<file path="src/rtl/fib_pkg.sv">
// Shared definitions for the Fibonacci controller and its datapath.
// FIB_TIMEOUT_EN adds the ERR state used by the iteration watchdog.
package fib_pkg;

  localparam int unsigned FIB_W_DEFAULT       = 8;
  localparam int unsigned FIB_TIMEOUT_DEFAULT = 255;

  // Seeds the datapath loads while dp_load is high: reg1, reg2 and count.
  localparam int unsigned SEED_N1 = 0;
  localparam int unsigned SEED_N2 = 1;
  localparam int unsigned SEED_N3 = 0;

`ifdef FIB_TIMEOUT_EN
  typedef enum logic [2:0] {
    IDLE = 3'd0,
    LOAD = 3'd1,
    ITER = 3'd2,
    HOLD = 3'd3,
    ERR  = 3'd4
  } state_t;
`else
  typedef enum logic [2:0] {
    IDLE = 3'd0,
    LOAD = 3'd1,
    ITER = 3'd2,
    HOLD = 3'd3
  } state_t;
`endif

endpackage

</file>
<file path="src/rtl/fib_watchdog.sv">
// Saturating iteration counter with a timeout flag; only used when the
// controller is built with FIB_TIMEOUT_EN.
module fib_watchdog #(
  parameter int W              = 8,
  parameter int TIMEOUT_CYCLES = 255
) (
  input  logic         clock,
  input  logic         rst_n,
  input  logic         clear,
  input  logic         inc,
  output logic [W-1:0] count,
  output logic         timeout
);

  localparam logic [W-1:0] LIMIT = W'(TIMEOUT_CYCLES);

  always_ff @(posedge clock or negedge rst_n) begin
    if (!rst_n) begin
      count <= '0;
    end else if (clear) begin
      count <= '0;
    end else if (inc && (count != {W{1'b1}})) begin
      count <= count + 1'b1;
    end
  end

  assign timeout = (count >= LIMIT);

endmodule

</file>
<file path="src/rtl/fib_control.sv">
// Control FSM for an iterative Fibonacci datapath (IDLE/LOAD/ITER/HOLD).
// Define FIB_TIMEOUT_EN to add the iteration watchdog and the ERR state.
module fib_control
  import fib_pkg::*;
#(
  parameter int W              = FIB_W_DEFAULT,
  parameter int TIMEOUT_CYCLES = FIB_TIMEOUT_DEFAULT
) (
  input  logic         clock,
  input  logic         reset,
  input  logic         start,
  input  logic [W-1:0] n_in,
  output logic         busy,
  output logic [W-1:0] result,
  output logic         result_valid,
  input  logic         result_ready,
  output logic         error,
  output logic         dp_load,
  output logic [W-1:0] dp_n,
  output logic         enable_reg1,
  output logic         enable_reg2,
  output logic         enable_regN,
  output logic         enable_count,
  input  logic         saida_do_comparador,
  input  logic [W-1:0] fib_saida,
  output logic [2:0]   dbg_state,
  output logic [W-1:0] dbg_iter
);

  // Handshake: result_valid is a register that stays high with result/error
  // frozen until a clock edge sees result_valid && result_ready; that edge
  // is the single transfer and drops result_valid.

  state_t       state;
  logic [1:0]   rst_sync;
  logic         rst_n_sync;
  logic         iter_go;
  logic [W-1:0] iter_count;

  // Assert asynchronously, release after two clean edges.
  always_ff @(posedge clock or negedge reset) begin
    if (!reset) rst_sync <= 2'b00;
    else        rst_sync <= {rst_sync[0], 1'b1};
  end
  assign rst_n_sync = rst_sync[1];

`ifdef FIB_TIMEOUT_EN
  logic timeout;
  logic error_q;

  fib_watchdog #(.W(W), .TIMEOUT_CYCLES(TIMEOUT_CYCLES)) u_watchdog (
    .clock   (clock),
    .rst_n   (rst_n_sync),
    .clear   (state == LOAD),
    .inc     (iter_go),
    .count   (iter_count),
    .timeout (timeout)
  );

  assign iter_go = (state == ITER) && !saida_do_comparador && !timeout;
  assign error   = error_q;
`else
  assign iter_go = (state == ITER) && !saida_do_comparador;
  assign error   = 1'b0;

  always_ff @(posedge clock or negedge rst_n_sync) begin
    if (!rst_n_sync) begin
      iter_count <= '0;
    end else if (state == LOAD) begin
      iter_count <= '0;
    end else if (iter_go && (iter_count != {W{1'b1}})) begin
      iter_count <= iter_count + 1'b1;
    end
  end
`endif

  always_ff @(posedge clock or negedge rst_n_sync) begin
    if (!rst_n_sync) begin
      state        <= IDLE;
      dp_n         <= '0;
      result       <= '0;
      result_valid <= 1'b0;
`ifdef FIB_TIMEOUT_EN
      error_q      <= 1'b0;
`endif
    end else begin
      case (state)
        IDLE: begin
          if (start) begin
            dp_n  <= n_in;
            state <= LOAD;
          end
        end
        LOAD: state <= ITER;
        ITER: begin
          if (saida_do_comparador) begin
            result       <= fib_saida;
            result_valid <= 1'b1;
`ifdef FIB_TIMEOUT_EN
            error_q      <= 1'b0;
`endif
            state        <= HOLD;
          end
`ifdef FIB_TIMEOUT_EN
          else if (timeout) begin
            state <= ERR;
          end
`endif
        end
`ifdef FIB_TIMEOUT_EN
        ERR: begin
          result       <= '0;
          error_q      <= 1'b1;
          result_valid <= 1'b1;
          state        <= HOLD;
        end
`endif
        HOLD: begin
          // start is deliberately not looked at here; it is not queued.
          if (result_ready) begin
            result_valid <= 1'b0;
`ifdef FIB_TIMEOUT_EN
            error_q      <= 1'b0;
`endif
            state        <= IDLE;
          end
        end
        default: state <= IDLE;
      endcase
    end
  end

  // Enables drop in the same cycle the comparator fires so the datapath freezes.
  assign dp_load      = (state == LOAD);
  assign enable_reg1  = dp_load || iter_go;
  assign enable_reg2  = dp_load || iter_go;
  assign enable_regN  = dp_load || iter_go;
  assign enable_count = dp_load || iter_go;
  assign busy         = (state != IDLE);
  assign dbg_state    = state;
  assign dbg_iter     = iter_count;

endmodule

</file>
<file path="config.mk">
export PLATFORM = ihp-sg13g2
export DESIGN_NAME = fib_control
export DESIGN_NICKNAME = d
export VERILOG_FILES = /design/src/rtl/fib_pkg.sv /design/src/rtl/fib_watchdog.sv /design/src/rtl/fib_control.sv
export SDC_FILE = /design/constraint.sdc
export NUM_CORES = 1
export LEC_CHECK = 0
export BUFFER_PORTS_ARGS = -buffer_cell sg13g2_buf_2
export CORE_MARGIN = 24
export CORE_UTILIZATION = 49
export DETAILED_ROUTE_END_ITERATION = 8
export PLACE_DENSITY = 0.77
export SETUP_SLACK_MARGIN = 0.02
export SYNTH_ARGS = -nofsm -noshare
export SYNTH_HDL_FRONTEND = slang
export SYNTH_SLANG_ARGS = --single-unit
</file>
<file path="constraint.sdc">
create_clock -name clock -period 1.15 [get_ports clock]
set_input_delay 0.0575 -clock clock [delete_from_list [all_inputs] [get_ports clock]]
set_output_delay 0.0575 -clock clock [all_outputs]
set_load 0.02 [all_outputs]
</file>
---- Yosys cells after proc, flatten, opt, wreduce, memory -nomap -nowiden ----
Cells that the tools add are included.
word-level totals
  bits of input ports ..................... 21
  register bits after elaboration ......... 30
  logic and storage cells ................. 35
operators by class
  reduce and logical (&&, ||, !) cells .... 12
  add/sub/neg operators ................... 1
  equal/unequal tests ..................... 7
  multiplexer cells ....................... 9
operators by type and width
  cell                                                             count
  8-bit 2-to-1 mux                                                 2
  3-bit case mux with 4 select lines                               1
  3-bit 2-to-1 mux                                                 3
  8-bit by 1-bit adder with 8-bit output, second input constant    1
  8-bit inequality test, second input constant                     1
  3-bit by 2-bit == test with 1-bit output, second input constant  2
  2-bit inequality test, second input constant                     3
  3-bit AND reduction                                              2
  2-bit AND reduction                                              2
  2-bit nonzero test                                               2
  3-bit by 1-bit == test with 1-bit output, second input constant  1
  3-bit logical NOT                                                1
  3-bit nonzero test                                               1
  1-bit logical AND                                                2
  1-bit 2-to-1 mux                                                 2
  1-bit case mux with 2 select lines                               1
  1-bit logical NOT                                                1
  1-bit logical OR                                                 1

---- Logic depth before layout (Yosys ltp) ----
Gate-level depths: netlist of run 1.
  depth in word-level cells ............... 5
  mapped depth ............................ 5
  depth with buffers taken out ............ 4

---- Worst setup path before layout of run 1 ----
Ideal clock, no wire load.
  path kind ............................... reg-to-reg
  from .................................... register iter_count[1] (netlist: dbg_iter[1])
  to ...................................... register iter_count[6] (netlist: dbg_iter[6])
  setup time .............................. 126 ps
  data required time ...................... 1024 ps
  clock period less this slack ............ 1022 ps
  slack ................................... 128 ps
  buffers on the path ..................... 0
  cell stages (with the launch flop) ...... 5
  arrival ................................. 896 ps
  cells stage by stage .................... dfrbpq_1 -> nand4_1 -> nor4_2 -> and4_1 -> nor3_1
on the way
  word-level cells in the longest chain between the ends .. 3
  elaborated cells on any way between the ends .. 6
  classes of those cells .................. add/sub (1); eq/ne (1); mux (2); reduce/logical (2)
RTL lines
  item                                                                                    RTL line                              source
  from (decl)                                                                             fib_control.sv:38                     logic [W-1:0] iter_count;
  from (signal assigned)                                                                  fib_control.sv:72                     iter_count <= iter_count + 1'b1;
  8-bit by 1-bit adder with 8-bit output / 8-bit inequality test (equally long branches)  fib_control.sv:72, fib_control.sv:71
  8-bit 2-to-1 mux / 1-bit logical AND (equally long branches)                            fib_control.sv:71                     end else if (iter_go && (iter_count != {W{1'b1}})) begin
  8-bit 2-to-1 mux / 2-bit nonzero test (equally long branches)                           n/a
Several ways; a longest one is shown, not always the timed one. The select of a mux whose other input is x is not followed.
A chain may end at the register's enable or synchronous reset.

---- Final worst setup path of run 1 ----
  from .................................... register state[1] (netlist: dbg_state[1])
  to ...................................... register dp_n[2]
on the way
  word-level cells in the longest chain between the ends .. 2
RTL lines
  item                                  RTL line           source
  from (decl)                           fib_control.sv:34  state_t state;
  from (signal assigned)                fib_control.sv:79  state <= IDLE;
  from (signal assigned)                fib_control.sv:91  state <= LOAD;
  from (signal assigned)                fib_control.sv:94  LOAD: state <= ITER;
  3-bit logical NOT                     fib_control.sv:87  case (state)
  2-bit AND reduction (no source line)  n/a
  to (signal assigned)                  fib_control.sv:90  dp_n <= n_in;
  to (decl)                             fib_control.sv:19  output logic [W-1:0] dp_n,
Every way passes these cells.

==> results of run 1 <==
[cell families (layout without fill, tap and decap cells)]
| group | after synthesis | in the layout | synth area share [%] |
|---|---|---|---|
| buffers and inverters | 14 | 87 | 3.804 |
| multiplexers | 16 | 16 | 12.42 |
| AO/OA/AOI/OAI | 15 | 15 | 6.441 |
| other | 2 | 3 | 0.6211 |
| flip-flops | 29 | 29 | 60.79 |
| AND/OR/NAND/NOR | 39 | 39 | 15.92 |
[final cells by class]
class,instances,area [um2]
Inverter,7,38.10
Timing Repair Buffer,68,645.9
Clock inverter,3,16.33
Tie cell,3,21.77
Multi-Input combinational cell,70,812.9
Sequential cell,29,1422
Clock buffer,9,81.65
Fill cell,222,1372
[power by group]
group | internal (mW) | switching (mW)
combinational | 0.590 | 0.696
clock | 0.161 | 0.220
sequential | 1.91 | 0.182
[layer usage]
metal | vias up | share of wire [%]
Metal2 | 456 | 59
Metal5 | - | 0
Metal4 | 0 | 0.90
Metal1 | 557 | -
Metal3 | 15 | 40
[through the flow]
stage | setup WS, ns | std cells | utilization, % | power [mW] | hold slack, ns
detailed placement | 0.1266 | 171 | 64.42 | 3.401 | 0.1887
finish | 0.1125 | 189 | 68.90 | 3.758 | 0.02372
CTS | 0.06748 | 184 | 67.01 | 3.782 | 0.01306
global route | 0.03472 | 189 | 68.90 | 3.962 | 0.0009417
floorplan | 0.1279 | 116 | - | 2.846 | 0.1545
global placement | 0.2003 | 171 | 64.42 | 3.347 | 0.1847
[sequential cells by signal (all words and copies together) (netlist names)]
| name | flops |
|---|---|
| dp_n | 8 |
| result_valid | 1 |
| result | 8 |
| rst_sync | 2 |
| dbg_iter | 8 |
| dbg_state | 2 |
[what timing repair did]
item | CTS | global route
hold buffers | 1 | 5
endpoints found under the setup margin | 0 | 5
hold endpoints to repair | 2 | 5
gates resized for setup | 0 | 1
[cells in the mapped netlist, drive strengths merged]
| master | n |
|---|---|
| dfrbpq | 29 |
| tielo | 1 |
| a22oi | 2 |
| and4 | 2 |
| nor2b | 7 |
| nand3 | 3 |
| mux2 | 16 |
| and3 | 1 |
| or2 | 1 |
| nand3b | 2 |
| inv | 7 |
| buf | 7 |
| a221oi | 2 |
| nor4 | 1 |
| tiehi | 1 |
| nand4 | 2 |
| o21ai | 6 |
| nor3 | 2 |
| nor2 | 4 |
| nand2b | 2 |
| and2 | 3 |
| a21oi | 5 |
| nand2 | 9 |
[final timing paths]
kind,startpoint,endpoint,slack [ns],cells after the start
max,dbg_state[1],dp_n[2],0.11,5
min,fib_saida[2],result[2],0.02,2
max reg2reg,dbg_state[1],dp_n[2],0.11,5
min reg2reg,rst_sync[0],rst_sync[1],0.21,0
max in group asynchronous,rst_sync[1],result[4],0.47,1
min in group asynchronous,reset,rst_sync[0],0.37,2
[cells in the final DEF (no fill, tap or decap), types with 2 or more instances in the layout]
cell	netlist	layout
a21oi_1	5	5
a221oi_1	2	2
a22oi_1	2	2
and2_1	3	3
and4_1	2	2
buf_1	7	8
buf_2	0	63
dfrbpq_1	29	28
dlygate4sd3_1	0	6
inv_1	7	10
mux2_1	16	16
nand2_1	8	8
nand2b_1	2	2
nand3_1	3	3
nand3b_1	2	2
nand4_1	2	2
nor2_1	4	4
nor2b_1	7	7
nor3_1	2	2
o21ai_1	6	6
tielo	1	2
[critical path, stage by stage (launching register included)]
cell and delay (ns):
dfrbpq_1 0.21, buf_1 0.15, nor2_1 0.09, nand2_1 0.05
buf_1 0.20, mux2_1 0.22
==> out/results.tsv, run 1 <==
stage	metric	value	unit
logic_synthesis	ys_seq_area_share	60.79	%
sta	rsz0062_at_grt	no	
worst_setup_path	worstPathRequired	1.25	ns
worst_setup_path	end_kind	flop	
status	status	finished, final reports clean	
clocking	cts_inserted_buffers	9	
sta	finClkSkew	0.005787	ns
floorplan	fp.dieW	117.1	um
drt	drc_errors	0	
placed_design	gp_congestion	0.5142	
logic_synthesis	yosys_warnings	1	
sta	worst_pin_slew	0.2171	ns
floorplan	start_util	52.98	%
power_and_ir_drop	power_density	1236	nW/um2
logic_synthesis	synth_cells	115	
global_routing	first_global_vias	1087	
drt	via_per_inst	5.439	
worst_setup_path	startpoint_type	flop	
floorplan	nWellTaps	0	
global_routing	grt_first_pass_wirelength	7.617	mm
drt	dr_wl_metal4	46	um
drt	num_vias	1028	
global_routing	busiest_layer	Metal2	
logic_synthesis	synth.distinct_cells	24	
cells_and_area	drive_above_1_share	34.92	%
floorplan	dieArea	13700	um2
sta	hold_viol	0	
sta	drv_fanout	0	
global_routing	use_metal2	13.98	%
placed_design	portBuffers	53	
sta	finalCritPeriodShare	90.22	%
worst_setup_path	worst-setup-path-type	flop to flop	
logic_synthesis	avgSynthCellArea	20.32	um2
clocking	path_clk_slew	0.05	ns
worst_setup_path	arrival	1.14	ns
drt	firstDrtPassIters	4	
clocking	cts_tree	done	
clocking	cts_setup_buffers	0	
drt	wl_metal3	2.053	mm
sta	period_minus_slack	1.038	ns
floorplan	fp.dieH	117.1	um
floorplan	ios	56	
cells_and_area	nNetsFinal	209	
sta	fin_setup_tns	0	ns
sta	final_max_slew_viol_count	0	
global_routing	use_metal3	7.744	%
clocking	root_buffer	buf_2	
clocking	htree_levels	3	
sta	setup_viol_count_final	0	
global_routing	grt_overflow	0	
drt	wirelength	5.118	mm
logic_synthesis	synth.area.top_cells	dfrbpq_1, mux2_1, nor2b_1	
drt	drt_iter0_drc	80	
logic_synthesis	ys_ff_latch	29	
placed_design	placed_area	2841	um2
floorplan	rows	17	
global_routing	metal4_usage	0	%
global_routing	grtUsageTotal	5.245	%
cells_and_area	antenna_cells	0	
worst_setup_path	cp_max_fo	8	
global_routing	grt_max_degree	9	
floorplan	core_area	4411	um2
sta	fmax	963.8	MHz
drt	wl_metal2	3.019	mm
logic_synthesis	synth_top_area_share	60.79	%
drt	wl_per_cell	27.08	um
drt	ant_nets	0	
power_and_ir_drop	cellLeakagePower	103.8	nW
flow_run	drv_cap	0	
clocking	clk_latency	0.22	ns
logic_synthesis	syn_area	2337	um2
cells_and_area	syn_to_final_growth	30.05	%
global_routing	antenna_found_initial	0	
clocking	clockBufferDepth	2	
min_path	hold_path_class	primary input to flop	
clocking	clock-sinks	29	
logic_synthesis	yosysTopAreaCell	dfrbpq_1	
cells_and_area	fin_area	3039	um2
sta	maxSlewHeadroom	91.34	%
placed_design	hpwl	4.130	mm
power_and_ir_drop	vdd_drop_max	6087	uV
Note: power is estimated with default switching activity, not from simulation.
==> inputs of run 2 (changes only) <==
--- a/config.mk
+++ b/config.mk
@@ -7,9 +7,9 @@
 export LEC_CHECK = 0
 export BUFFER_PORTS_ARGS = -buffer_cell sg13g2_buf_2
 export CORE_MARGIN = 24
-export CORE_UTILIZATION = 49
+export CORE_UTILIZATION = 44
 export DETAILED_ROUTE_END_ITERATION = 8
-export PLACE_DENSITY = 0.77
+export PLACE_DENSITY = 0.73
 export SETUP_SLACK_MARGIN = 0.02
 export SYNTH_ARGS = -nofsm -noshare
 export SYNTH_HDL_FRONTEND = slang
==> constraint.sdc (replaced) <==
create_clock -name clock -period 0.94 [get_ports clock]
set_input_delay 0.047 -clock clock [delete_from_list [all_inputs] [get_ports clock]]
set_output_delay 0.047 -clock clock [all_outputs]
set_load 0.02 [all_outputs]
==> run 2 against run 1 <==
Compared with the run above:
- final cell count rose by 13%
- critical path depth is 1 lower
- critical endpoint is now enable_reg2
- global-route usage down 0.074 points
- flip-flop and latch count did not move
- power grew 35%
- non-clock buffer count grew 21
- register-to-register slack worse by 0.11 ns
- count of clock-buffer cells in the layout is 4 higher
- wire length is 6.1% higher
- clock skew about the same
- combinational power grew 41%
- sequential power increased by 21%
==> out/results.tsv, run 2 (same netlist as run 1, synthesis figures left out) <==
stage	metric	value	unit	change
worst_setup_path	end_kind	output pin		
drt	ant_nets	0		unchanged
worst_setup_path	startpoint_type	flop		
clocking	htree_levels	3		unchanged
global_routing	grt_max_degree	9		unchanged
floorplan	core_area	4932	um2	+12%
floorplan	ios	56		unchanged
sta	drv_fanout	0		unchanged
power_and_ir_drop	cellLeakagePower	123.8	nW	+19%
clocking	path_clk_slew	0.04	ns	about the same
floorplan	dieArea	14610	um2	+6.6%
floorplan	nWellTaps	0		unchanged
clocking	clockBufferDepth	2		unchanged
cells_and_area	final_cell_mix	buf_2, buf_1, dfrbpq_1, mux2_1, buf_4		
cells_and_area	final_util	66.81	%	-2.1 points
clocking	clk_latency	0.21	ns	about the same
power_and_ir_drop	finalPower	5.065	mW	+35%
placed_design	hpwl	4.178	mm	+1.2%
sta	maxSlewHeadroom	90.25	%	-1.1 points
flow_run	drv_cap	0		unchanged
cells_and_area	drive_above_1_share	38.32	%	+3.4 points
global_routing	first_global_vias	1167		+7.4%
sta	final_max_slew_viol_count	0		unchanged
placed_design	dp_cells	182		+6.4%
sta	setup_viol_count_final	0		unchanged
drt	firstDrtPassIters	4		unchanged
global_routing	grtUsageTotal	5.171	%	-0.074 points
drt	drc_errors	0		unchanged
power_and_ir_drop	vdd_drop_max	13530	uV	+120%
sta	finClkSkew	0.006229	ns	+0.0004417 ns
cells_and_area	final_common_cell	buf_2		
sta	hold_viol	0		unchanged
sta	rsz0062_at_grt	yes		
floorplan	rows	18		+1
clocking	root_buffer	buf_4		
drt	via_per_inst	5.154		-5.2%
sta	finalCritPeriodShare	99.45	%	
worst_setup_path	cp_max_fo	4		-4
cells_and_area	antenna_cells	0		unchanged
clocking	clock-sinks	29		unchanged
cells_and_area	nNetsFinal	230		+10%
status	status	finished, final reports clean		
drt	num_vias	1103		+7.3%
worst_setup_path	arrival	0.89	ns	-0.25 ns
drt	wirelength	5.430	mm	+6.1%
worst_setup_path	worst-setup-path-type	flop to output pin		
floorplan	fp.dieW	120.9	um	+3.3%
placed_design	portBuffers	53		unchanged
clocking	cts_tree	done		
global_routing	grt_overflow	0		unchanged
floorplan	fp.dieH	120.9	um	+3.3%
clocking	cts_inserted_buffers	9		unchanged
worst_setup_path	worstPathRequired	0.89	ns	-0.36 ns
cells_and_area	instances_no_fill	214		+13%
global_routing	grt_first_pass_wirelength	8.020	mm	+5.3%
floorplan	start_util	47.39	%	-5.6 points
min_path	hold_path_class	primary input to flop		
cells_and_area	syn_to_final_growth	40.99	%	
sta	period_minus_slack	0.9349	ns	
sta	fmax	1070	MHz	
placed_design	gp_congestion	0.5326		+3.6%
global_routing	antenna_found_initial	0		unchanged
drt	wl_per_cell	25.37	um	-6.3%
drt	drt_iter0_drc	76		-5.0%
power_and_ir_drop	power_density	1537	nW/um2	+24%
sta	worst_pin_slew	0.2444	ns	+0.02727 ns
## run 2: stage by stage
| stage | setup slack, ns | hold WS (ns) | cell area [um2] | TNS, ns |
|---|---|---|---|---|
| 2_1_floorplan | -0.06676 | 0.1440 | 2351 | -0.09822 |
| 3_3_place_gp | 0.03381 | 0.1848 | 2927 | 0 |
| 3_5_place_dp | -0.01207 | 0.1910 | 2927 | -0.01449 |
| 4_1_cts | -0.0004313 | 0.01171 | 3201 | -0.0004313 |
| 5_1_grt | -0.07919 | 0.002886 | 3295 | -0.6045 |
| 6_report | 0.005134 | 0.01832 | 3295 | 0 |
## run 2: path summary, 6_finish.rpt
check / start / endpoint / slack [ns] / cells after the start
worst max-delay path: dbg_state[1] / enable_reg2 / 0.005 / 4
worst min-delay path: n_in[7] / dp_n[7] / 0.02 / 2
worst max register to register: dbg_state[1] / dbg_iter[3] / 0.005 / 9
worst min register to register: rst_sync[0] / rst_sync[1] / 0.20 / 0
max in group asynchronous: rst_sync[1] / dbg_iter[1] / 0.23 / 1
min in group asynchronous: reset / rst_sync[0] / 0.36 / 2
## run 2: critical path, cell delays in order (launching register included)
cell and delay [ns]:
dfrbpq_2 0.20, nand2b_1 0.07, buf_2 0.09, o21ai_1 0.16
buf_2 0.16
## run 2: cell type report
class / instances / area (um2)
fillers: 254 / 1637
flip-flops and latches: 29 / 1432
multi-input cells: 70 / 827.4
repair buffers: 89 / 798.3
clock buffers: 13 / 159.7
inverters: 7 / 39.92
tie cells: 3 / 21.77
clock inverters: 3 / 16.33
## run 2: what timing repair did
item	4_1_cts	5_1_grt
setup buffers	7	8
gates cloned	0	0
endpoints found under the hold margin	2	0
hold buffers	1	0
setup endpoints to repair	24	19
pin swaps	2	7
resized for setup	8	5
## run 2: where the power goes
group	switching, mW	total (mW)	internal (mW)
clock network	0.307	0.713	0.406
registers	0.171	2.53	2.36
logic	0.962	1.82	0.862
## run 2: routing by layer
layer,up-vias,global-route usage (%),wire length (um)
Metal1,610,-,-
Metal2,479,13.35,3093
Metal3,14,7.971,2291
Metal4,0,0,45
Metal5,-,0,0
==> inputs of run 3 (changes only) <==
--- a/config.mk
+++ b/config.mk
@@ -6,8 +6,10 @@
 export NUM_CORES = 1
 export LEC_CHECK = 0
 export BUFFER_PORTS_ARGS = -buffer_cell sg13g2_buf_2
+export CELL_PAD_IN_SITES_DETAIL_PLACEMENT = 1
+export CELL_PAD_IN_SITES_GLOBAL_PLACEMENT = 2
 export CORE_MARGIN = 24
-export CORE_UTILIZATION = 44
+export CORE_UTILIZATION = 29
 export DETAILED_ROUTE_END_ITERATION = 8
 export PLACE_DENSITY = 0.73
 export SETUP_SLACK_MARGIN = 0.02
==> run 3 against run 2 <==
Compared with the run above:
- the flow now finishes with violations (setup timing)
- register-to-register slack got worse by 0.04 ns
- largest power group unchanged
- global-route usage decreased by 0.54 points
- power rose by 2.0%
- clock skew shrank 0.0022 ns
- non-clock buffer count increased by 3
- wire length grew 17%
==> out/results.tsv, run 3 (same netlist as run 1, synthesis figures left out) <==
stage	metric	value	unit	change
status	status	finished, violations left		
status	violations	setup timing		
drt	wl_metal2	3.984	mm	+29%
power_and_ir_drop	p_sw	1.491	mW	+3.6%
global_routing	first_global_vias	1288		+10%
placed_design	hpwl	4.840	mm	+16%
clocking	root_buffer	buf_4		
placed_design	gp_congestion	0.5367		+0.77%
drt	firstDrtPassIters	4		unchanged
cells_and_area	n_fill_cell	536		+110%
cells_and_area	final_cell_mix	buf_2, buf_1, dfrbpq_1, mux2_1, buf_4		
sta	finalCritPeriodShare	108.6	%	+9.2 points
drt	wirelength	6.361	mm	+17%
worst_setup_path	worst-setup-path-type	flop to output pin		
global_routing	grt_overflow	0		unchanged
worst_setup_path	arrival	0.97	ns	+0.08 ns
floorplan	dieArea	18980	um2	+30%
clocking	cts_inserted_buffers	9		unchanged
power_and_ir_drop	power_density	1535	nW/um2	-0.16%
sta	final_max_slew_viol_count	0		unchanged
clocking	htree_levels	3		unchanged
cells_and_area	drive_above_1_share	41.20	%	+2.9 points
worst_setup_path	cp_max_fo	4		unchanged
sta	rsz0062_at_grt	yes		
global_routing	grtUsageTotal	4.632	%	-0.54 points
clocking	clock-sinks	29		unchanged
floorplan	fp.dieH	137.8	um	+14%
clocking	cts_tree	done		
sta	maxSlewHeadroom	90.73	%	+0.47 points
global_routing	grt_first_pass_wirelength	9.453	mm	+18%
drt	num_vias	1203		+9.1%
floorplan	ios	56		unchanged
sta	fmax	979.3	MHz	-8.5%
worst_setup_path	worstPathRequired	0.89	ns	about the same
worst_setup_path	startpoint_type	flop		
drt	wl_per_cell	29.45	um	+16%
flow_run	drv_cap	0		unchanged
power_and_ir_drop	switching_share	28.86	%	+0.44 points
cells_and_area	antenna_cells	0		unchanged
drt	ant_nets	0		unchanged
floorplan	start_util	29.95	%	-17 points
cells_and_area	seq_area	1432	um2	unchanged
cells_and_area	multi_input_area	843.7	um2	+2.0%
power_and_ir_drop	combPwrFrac	37.2	%	+1.2 points
sta	finClkSkew	0.004051	ns	-0.002178 ns
sta	worst_pin_slew	0.2326	ns	-0.01183 ns
power_and_ir_drop	intPower	3.674	mW	+1.4%
cells_and_area	nNetsFinal	233		+1.3%
global_routing	antenna_found_initial	0		unchanged
worst_setup_path	end_kind	output pin		
cells_and_area	syn_to_final_growth	44.02	%	
drt	dr_wl_metal4	63	um	+40%
global_routing	grt_max_degree	9		unchanged
power_and_ir_drop	cellLeakagePower	281.8	nW	+130%
sta	fin_setup_tns	-0.3657	ns	-0.3657 ns
drt	via_per_inst	5.569		+8.1%
placed_design	portBuffers	53		unchanged
clocking	clk_latency	0.22	ns	about the same
min_path	hold_path_class	primary input to flop		
clocking	path_clk_slew	0.04	ns	about the same
clocking	clockBufferDepth	2		unchanged
floorplan	nWellTaps	0		unchanged
sta	setup_viol_count_final	6		+6
power_and_ir_drop	vdd_drop_max	6779	uV	-50%
power_and_ir_drop	p_clk_share	13.6	%	-0.5 points
drt	drt_iter0_drc	86		+13%
sta	drv_fanout	0		unchanged
sta	hold_viol	0		unchanged
drt	wl_metal3	2.313	mm	+0.96%
floorplan	fp.dieW	137.8	um	+14%
power_and_ir_drop	sequentialPowerShare	49.2	%	-0.7 points
sta	period_minus_slack	1.021	ns	+0.08630 ns
drt	routed.top_layer	Metal4		
floorplan	rows	23		+5
drt	drc_errors	0		unchanged
sta	fin_ws	-0.08116	ns	-0.08630 ns
cells_and_area	final_common_cell	buf_2		
floorplan	core_area	7804	um2	+58%
cells_and_area	final_util	43.13	%	-24 points
==> run 3: cell count changes in the layout (fill, tap and decap cells not counted), sizes merged <==
cell | before | now
buf | 101 | 103
==> run 3: final cells by class <==
type,count,share of cell area [%]
tie cells,3,0.6469
clock buffers,12,4.528
inverters,7,1.294
clock inverters,3,0.4852
flip-flops and latches,29,42.53
repair buffers,92,25.44
multi-input cells,70,25.07
==> run 3: final timing paths <==
| path | from | endpoint | slack, ns | depth (start not counted) |
|---|---|---|---|---|
| setup / recovery | dbg_state[1] | enable_regN | -0.08 | 4 |
| max in group asynchronous | rst_sync[1] | dp_n[4] | 0.22 | 2 |
| hold reg to reg | rst_sync[0] | rst_sync[1] | 0.20 | 0 |
| min in group asynchronous | reset | rst_sync[0] | 0.37 | 2 |
| hold / removal | n_in[6] | dp_n[6] | 0.02 | 2 |
| setup reg to reg | dbg_state[1] | dbg_iter[6] | -0.03 | 6 |
==> run 3: timing repair <==
action                                  in CTS  in global routing
endpoints found under the setup margin      25                 13
gates resized for setup                     10                  9
hold buffers                                 1                  0
hold endpoints to repair                     2                  0
setup buffers                               10                  6
pin swaps                                    4                  3
==> run 3: critical path: stages (launching register included) <==
cell      delay (ns)
dfrbpq_2        0.21
nand2b_1        0.08
buf_2           0.09
o21ai_1         0.21
buf_2           0.17
==> run 3: per-stage QoR <==
step                      power [mW]  hold slack [ns]  std cells  instance area (um2)  setup slack, ns
after floorplan                3.497           0.1440        116                 2351         -0.06676
after global placement         4.217           0.1872        185                 2974          0.03878
after detailed placement       4.266           0.1888        185                 2974         -0.02047
after CTS                      5.092          0.01112        211                 3275         -0.03968
after global routing           5.451        0.0006856        216                 3366          -0.1636
final                          5.165          0.01693        216                 3366         -0.08116
==> run 3: power by group through the flow <==
stage                     registers [mW]  clock network, mW  logic (mW)
final                               2.54              0.704        1.92
after global routing                2.58              0.781        2.09
after CTS                           2.54              0.719        1.83
after detailed placement            2.56                  0        1.71
after global placement              2.54                  0        1.68
after floorplan                     2.82                  0       0.675
==> run 3: per-layer routing <==
metal	vias to the layer above	GRT usage, %
Metal1	615	-
Metal2	572	13.11
Metal3	16	6.209
Metal4	0	0.07215
Metal5	-	0
